==> src/rtl/qs_tri_pkg.sv <==
// Shared definitions for the triangle FIFO producer path: word widths,
// field layout of the geometry/colour words, default budget and FSM states.
package qs_tri_pkg;

  localparam int TRI_WORD_W       = 224;
  localparam int PAIR_W           = 2 * TRI_WORD_W;
  localparam int DEFAULT_MAX_TRIS = 1024;

  typedef logic [TRI_WORD_W-1:0] tri_word_t;

  // Geometry word: {1'b0, X1, X2, Xmid, Mlong, Mtop, Mbottom, Ycurr, Ymid, Yend, Z1, MZ, NZ}
  localparam int G_X_W     = 16;
  localparam int G_M_W     = 24;
  localparam int G_Y_W     = 16;
  localparam int G_Z1_W    = 23;
  localparam int G_MZ_W    = 16;
  localparam int G_NZ_W    = 16;
  localparam int G_NZ_LSB      = 0;
  localparam int G_MZ_LSB      = G_NZ_LSB + G_NZ_W;
  localparam int G_Z1_LSB      = G_MZ_LSB + G_MZ_W;
  localparam int G_YEND_LSB    = G_Z1_LSB + G_Z1_W;
  localparam int G_YMID_LSB    = G_YEND_LSB + G_Y_W;
  localparam int G_YCURR_LSB   = G_YMID_LSB + G_Y_W;
  localparam int G_MBOTTOM_LSB = G_YCURR_LSB + G_Y_W;
  localparam int G_MTOP_LSB    = G_MBOTTOM_LSB + G_M_W;
  localparam int G_MLONG_LSB   = G_MTOP_LSB + G_M_W;
  localparam int G_XMID_LSB    = G_MLONG_LSB + G_M_W;
  localparam int G_X2_LSB      = G_XMID_LSB + G_X_W;
  localparam int G_X1_LSB      = G_X2_LSB + G_X_W;
  localparam int G_PAD_LSB     = G_X1_LSB + G_X_W;

  // Colour word: {32'h0, R1, MR, NR, G1, MG, NG, B1, MB, NB}
  localparam int C_BASE_W  = 16;
  localparam int C_SLOPE_W = 24;
  localparam int C_NB_LSB  = 0;
  localparam int C_MB_LSB  = C_NB_LSB + C_SLOPE_W;
  localparam int C_B1_LSB  = C_MB_LSB + C_SLOPE_W;
  localparam int C_NG_LSB  = C_B1_LSB + C_BASE_W;
  localparam int C_MG_LSB  = C_NG_LSB + C_SLOPE_W;
  localparam int C_G1_LSB  = C_MG_LSB + C_SLOPE_W;
  localparam int C_NR_LSB  = C_G1_LSB + C_BASE_W;
  localparam int C_MR_LSB  = C_NR_LSB + C_SLOPE_W;
  localparam int C_R1_LSB  = C_MR_LSB + C_SLOPE_W;
  localparam int C_PAD_LSB = C_R1_LSB + C_BASE_W;

  typedef enum logic [1:0] {
    IDLE   = 2'd0,
    PUSH_G = 2'd1,
    PUSH_C = 2'd2
  } wr_state_e;

endpackage

==> src/rtl/tri_pair_hold.sv <==
// Holding register for one geometry/colour pair plus the output word select.
import qs_tri_pkg::*;

module tri_pair_hold (
  input  logic      clk100,
  input  logic      rst,
  input  logic      load,
  input  logic      selColor,
  input  tri_word_t geomIn,
  input  tri_word_t colorIn,
  output tri_word_t wordOut
);

  logic [PAIR_W-1:0] holdReg;

  always_ff @(posedge clk100 or posedge rst) begin
    if (rst) begin
      holdReg <= '0;
    end else if (load) begin
      holdReg <= {geomIn, colorIn};
    end
  end

  assign wordOut = selColor ? holdReg[TRI_WORD_W-1:0] : holdReg[PAIR_W-1:TRI_WORD_W];

endmodule

==> src/rtl/triangle_fifo_writer.sv <==
// Producer port of the triangle FIFO: pushes each triangle as an unsplittable
// geometry/colour word pair and enforces a per-frame triangle budget.
import qs_tri_pkg::*;

module triangle_fifo_writer #(
  parameter int MAX_TRIS = DEFAULT_MAX_TRIS,
  parameter int CNT_W    = 11
) (
  input  logic                  clk100,
  input  logic                  rst,
  input  logic                  nextFrame,
  input  logic                  setup_valid,
  output logic                  setup_ready,
  input  logic [TRI_WORD_W-1:0] setup_geom,
  input  logic [TRI_WORD_W-1:0] setup_color,
  output logic [TRI_WORD_W-1:0] CalcLine_TriangleFIFO_WriteData,
  output logic                  CalcLine_TriangleFIFO_push,
  input  logic                  CalcLine_TriangleFIFO_full,
  output logic [CNT_W-1:0]      frame_tri_count,
  output logic                  frame_overflow
);

  wr_state_e        state;
  logic             accept;
  logic             underBudget;
  logic [CNT_W-1:0] cntBase;

  always_comb begin
    setup_ready = (state == IDLE) || ((state == PUSH_C) && !CalcLine_TriangleFIFO_full);
    CalcLine_TriangleFIFO_push = ((state == PUSH_G) || (state == PUSH_C)) &&
                                 !CalcLine_TriangleFIFO_full;
    accept = setup_valid && setup_ready;
    // A frame boundary in the same cycle as an accept clears first, so the
    // budget check sees the fresh frame.
    cntBase     = nextFrame ? '0 : frame_tri_count;
    underBudget = cntBase < CNT_W'(MAX_TRIS);
  end

  always_ff @(posedge clk100 or posedge rst) begin
    if (rst) begin
      state           <= IDLE;
      frame_tri_count <= '0;
      frame_overflow  <= 1'b0;
    end else begin
      if (nextFrame) begin
        frame_tri_count <= '0;
        frame_overflow  <= 1'b0;
      end
      if (accept && underBudget) begin
        frame_tri_count <= cntBase + CNT_W'(1);
      end
      if (accept && !underBudget) begin
        frame_overflow <= 1'b1;
      end

      case (state)
        IDLE: begin
          if (accept && underBudget) state <= PUSH_G;
        end
        PUSH_G: begin
          if (!CalcLine_TriangleFIFO_full) state <= PUSH_C;
        end
        PUSH_C: begin
          if (!CalcLine_TriangleFIFO_full) state <= (accept && underBudget) ? PUSH_G : IDLE;
        end
        default: state <= IDLE;
      endcase
    end
  end

  // In IDLE the colour half is selected so the FIFO port shows the last colour word.
  tri_pair_hold uHold (
    .clk100   (clk100),
    .rst      (rst),
    .load     (accept),
    .selColor (state != PUSH_G),
    .geomIn   (setup_geom),
    .colorIn  (setup_color),
    .wordOut  (CalcLine_TriangleFIFO_WriteData)
  );

endmodule

==> config.mk <==
export PLATFORM = asap7
export DESIGN_NAME = triangle_fifo_writer
export DESIGN_NICKNAME = d
export VERILOG_FILES = /design/src/rtl/qs_tri_pkg.sv /design/src/rtl/tri_pair_hold.sv /design/src/rtl/triangle_fifo_writer.sv
export SDC_FILE = /design/constraint.sdc
export NUM_CORES = 1
export LEC_CHECK = 0
export BUFFER_PORTS_ARGS = -buffer_cell BUFx3_ASAP7_75t_R
export CORE_ASPECT_RATIO = 0.5
export CORE_UTILIZATION = 54
export CORNER = TC
export DETAILED_ROUTE_END_ITERATION = 12
export GPL_TIMING_DRIVEN = 0
export MAX_ROUTING_LAYER = M5
export PLACE_DENSITY = 0.83
export SLEW_MARGIN = 30
export SYNTH_ARGS = -nofsm -noshare
export SYNTH_HDL_FRONTEND = slang
export SYNTH_SLANG_ARGS = --single-unit
==> constraint.sdc <==
# times in ps, capacitances in fF
create_clock -name clk100 -period 1860 [get_ports clk100]
set_input_delay 93 -clock clk100 [delete_from_list [all_inputs] [get_ports clk100]]
set_output_delay 93 -clock clk100 [all_outputs]
set_load 2 [all_outputs]
==> impl_table.tex <==
\begin{tabular}{lr}
\hline
Metric & Value \\
\hline
\multicolumn{2}{l}{\textbf{Run status}} \\
\quad Result of the run & complete, no violations \\
\multicolumn{2}{l}{\textbf{STA}} \\
\quad Setup total negative slack & 0 ps \\
\quad Number of endpoints with negative hold slack in the final report & 0 \\
\quad Worst-margin pin slew & 121.2 ps \\
\quad Total of endpoints with negative setup slack in the final report & 0 \\
\quad RSZ-0062 raised after global routing & false \\
\quad Worst Clk Skew & 8.338 ps \\
\quad Post-layout minimum cycle time & 520.3 ps \\
\quad Worst hold slack & 1.936 ps \\
\quad Setup slack of the critical path after layout & 1340 ps \\
\quad Max-slew violation count & 0 \\
\quad Period Utilization, post-route & 27.97\% \\
\quad FMAX & 1922 MHz \\
\quad Worst relative slew slack & 62.13\% \\
\multicolumn{2}{l}{\textbf{Route}} \\
\quad Remaining design rule violation count & 0 \\
\quad Vias per std cell & 7.495 \\
\quad DRC marker count from the first detailed-route iteration & 566 \\
\quad Via count of the routed design & 25,597 \\
\quad First drt pass iteration count & 4 \\
\quad Final wirelength & 9.452 mm \\
\quad Post-route ant nets & 0 \\
\quad Routed wirelength normalized by instance count & 2.768 um \\
\multicolumn{2}{l}{\textbf{Synthesis}} \\
\quad Post-synthesis cell count & 2,053 \\
\quad Post-synthesis register bit count & 462 \\
\quad Sequential cell area fraction in the yosys report & 53.07\% \\
\quad Post-synthesis cell area & 330.0 sq um \\
\quad Average cell area after synthesis & 0.1608 sq um \\
\quad Unique cell type count in the Yosys netlist & 24 \\
\quad Most used flip-flop cell after synthesis & DFFASRHQNx1\_ASAP7\_75t\_R \\
\quad Syn. warnings & 1 \\
\quad Async set-or-reset flop fraction in the synthesized netlist & 100.0\% \\
\multicolumn{2}{l}{\textbf{Floorplan}} \\
\quad Height of the die & 19.48 um \\
\quad Overall die area & 720.1 sq um \\
\quad Floorplan die width & 36.96 um \\
\quad Number of top-level design ports & 691 \\
\quad \# rows & 64 \\
\quad Initial Utilization & 54.75\% \\
\quad Area of the core & 602.8 sq um \\
\multicolumn{2}{l}{\textbf{Setup path}} \\
\quad Crit-path max cell delay & 76 ps \\
\quad Crit. path cell count & 6 \\
\quad Worst setup path start & state[0] \\
\quad Critical-path cell list & INVx2, NAND2x1, BUFx2, BUFx2, AOI21x1, BUFx3 \\
\quad CP bufs+invs & 4 \\
\quad Startpoint of the most critical register-to-register path & state[0] \\
\quad CP Capture Type & output pin \\
\quad Critical path startpoint category & flop \\
\quad Most Frequent Cell on Critical Path & BUFx2\_ASAP7\_75t\_R \\
\quad Worst endpoint data arrival time & 427 ps \\
\quad Type of the setup path with the least slack & flop to output pin \\
\quad Top cell family by delay on the critical path & buffers and inverters \\
\quad Biggest fanout along the worst timing path & 10 \\
\quad Worst EP required & 1767 ps \\
\quad Depth of the most critical reg-to-reg path & 7 \\
\quad Master of the slowest instance on the critical path & DFFASRHQNx1\_ASAP7\_75t\_R \\
\multicolumn{2}{l}{\textbf{Placement}} \\
\quad Quantity of I/O buffers inserted on ports & 690 \\
\quad Cell area after placement & 419.9 sq um \\
\quad Place WS & 1445 ps \\
\quad Placer Congestion & 0.6939 \\
\quad Placed cells & 3,378 \\
\quad DP HPWL & 7.582 mm \\
\multicolumn{2}{l}{\textbf{Clock network}} \\
\quad Cell at the root of the clock tree & BUFx8\_ASAP7\_75t\_R \\
\quad Number of buffers inserted during clock tree synthesis & 22 \\
\quad Sinks on the clock net & 462 \\
\quad CTS tree & done \\
\quad Count of buffers added by post-CTS timing repair for setup & 0 \\
\quad H-Tree Depth & 1 \\
\quad Maximum buffer depth of the clock tree & 3 \\
\quad Worst skew pair latency & 95 ps \\
\quad Clock transition at the registers of the reported paths & 32 ps \\
\quad Cts hold-fix bufs & 0 \\
\quad Post-cts sizing count & 0 \\
\multicolumn{2}{l}{\textbf{Flow run}} \\
\quad Max-cap violations & 0 \\
\multicolumn{2}{l}{\textbf{Power and ir drop}} \\
\quad Power density cells & 3829 nW/um\^{}2 \\
\quad Worst vdd rail ir drop & 0.001145 V \\
\quad Total power & 1.642 mW \\
\quad Leakage & 321.2 nW \\
\multicolumn{2}{l}{\textbf{Cells and area}} \\
\quad Most frequent cells in the layout & 757 x BUFx3\_ASAP7\_75t\_R, 462 x DFFASRHQNx1\_ASAP7\_75t\_R, 462 x TIEHIx1\_ASAP7\_75t\_R \\
\quad Multi-input gate area & 136.0 sq um \\
\quad Layout Cell Area excl Fill & 428.9 sq um \\
\quad Share of post-route cells with drive strength above 1 & 42.32\% \\
\quad Register area & 175.1 sq um \\
\quad Post-route non-filler standard cell count & 3,415 \\
\quad Final Util & 71.15\% \\
\quad \# nets final & 3,694 \\
\quad Number of inserted filler cells in the final layout & 3,121 \\
\quad Antenna cell count & 0 \\
\quad Commonest non-fill, non-tap cell in the layout & BUFx3\_ASAP7\_75t\_R \\
\quad Growth of design area from synthesis to finish & 29.96\% \\
\multicolumn{2}{l}{\textbf{Global route}} \\
\quad Pin count of the biggest net entering global routing & 44 \\
\quad Wire length of the first global-routing pass & 13.91 mm \\
\quad Total routing resource utilization after global routing & 20.22\% \\
\quad Vias in the first global route & 23,538 \\
\quad Sum of overflow across all layers after global routing & 0 \\
\multicolumn{2}{l}{\textbf{Worst hold path}} \\
\quad Worst hold path class & input pin to asynchronous set/reset pin \\
\hline
\end{tabular}
-- synth_stat cells, types with 2 or more instances --
cell type	n	area, sq um
NAND2x1_ASAP7_75t_R	452	39.54
BUFx3_ASAP7_75t_R	67	5.861
OR5x1_ASAP7_75t_R	2	0.2333
XNOR2x1_ASAP7_75t_R	2	0.3499
OR3x1_ASAP7_75t_R	3	0.2624
XNOR2x2_ASAP7_75t_R	4	0.6415
BUFx2_ASAP7_75t_R	84	6.124
AND2x2_ASAP7_75t_R	2	0.1750
AO21x1_ASAP7_75t_R	7	0.6124
AOI21x1_ASAP7_75t_R	225	26.24
DFFASRHQNx1_ASAP7_75t_R	462	175.1
OA21x2_ASAP7_75t_R	451	46.03
NOR2x1_ASAP7_75t_R	8	0.6998
OR2x2_ASAP7_75t_R	3	0.2624
AND3x1_ASAP7_75t_R	229	20.03
INVx1_ASAP7_75t_R	18	0.7873
BUFx12f_ASAP7_75t_R	22	5.774
OR4x1_ASAP7_75t_R	6	0.6124
-- cell type report --
cell class / instances / area share, %
multi-input combinational: 1396 / 31.71
inverter: 19 / 0.2074
clock inverter: 4 / 0.07819
sequential: 462 / 40.83
buffer: 175 / 4.202
timing repair buffer: 703 / 15.15
tap: 161 / 1.095
clock buffer: 33 / 2.012
tie: 462 / 4.712
-- flip-flops by register name, summed over array words and instances (netlist names) --
register / cells
frame_overflow: 1
frame_tri_count: 11
uHold.holdReg: 448
state: 2
-- layer usage --
layer	global-route usage, %	wire length [um]	part of all wire [%]
M2	32.06	2828	30
M3	30.76	4481	47
M4	3.511	921	9.7
M5	10.69	1220	13
M6	-	0	0
M7	-	0	0
-- worst reg2reg max path: cells and delay by family (launching register included) --
kind	cells	stage delay, ps
AO/OA/AOI/OAI	2	54
buffers and inverters	4	121
flip-flops	1	77
AND/OR/NAND/NOR	1	28
-- cells by family after synthesis --
kind of cell	Yosys count	synth area share (%)
DFF	462	53.07
AOI/OAI and AO/OA	685	22.17
other	1	0.01325
xor gates and xnor gates	6	0.3004
and+or+nand+nor	705	18.73
buffers and inverters	194	5.717
-- worst paths after layout --
| path | end | slack, ps |
|---|---|---|
| max | CalcLine_TriangleFIFO_WriteData[66] | 1340 |
| min | uHold.holdReg[79] | 2 |
| max reg2reg | uHold.holdReg[90] | 1557 |
| min reg2reg | frame_tri_count[10] | 66 |
| max in group asynchronous | uHold.holdReg[189] | 1643 |
| min in group clk100 | uHold.holdReg[79] | 7 |
-- where the power goes --
| group | leakage, nW | switching, mW | internal [mW] |
|---|---|---|---|
| registers | 86.7 | 0.119 | 0.507 |
| logic | 221 | 0.391 | 0.427 |
| clock network | 13.7 | 0.0995 | 0.0980 |
| total | 321 | 0.610 | 1.03 |
Power figures use the tool's default switching activity.
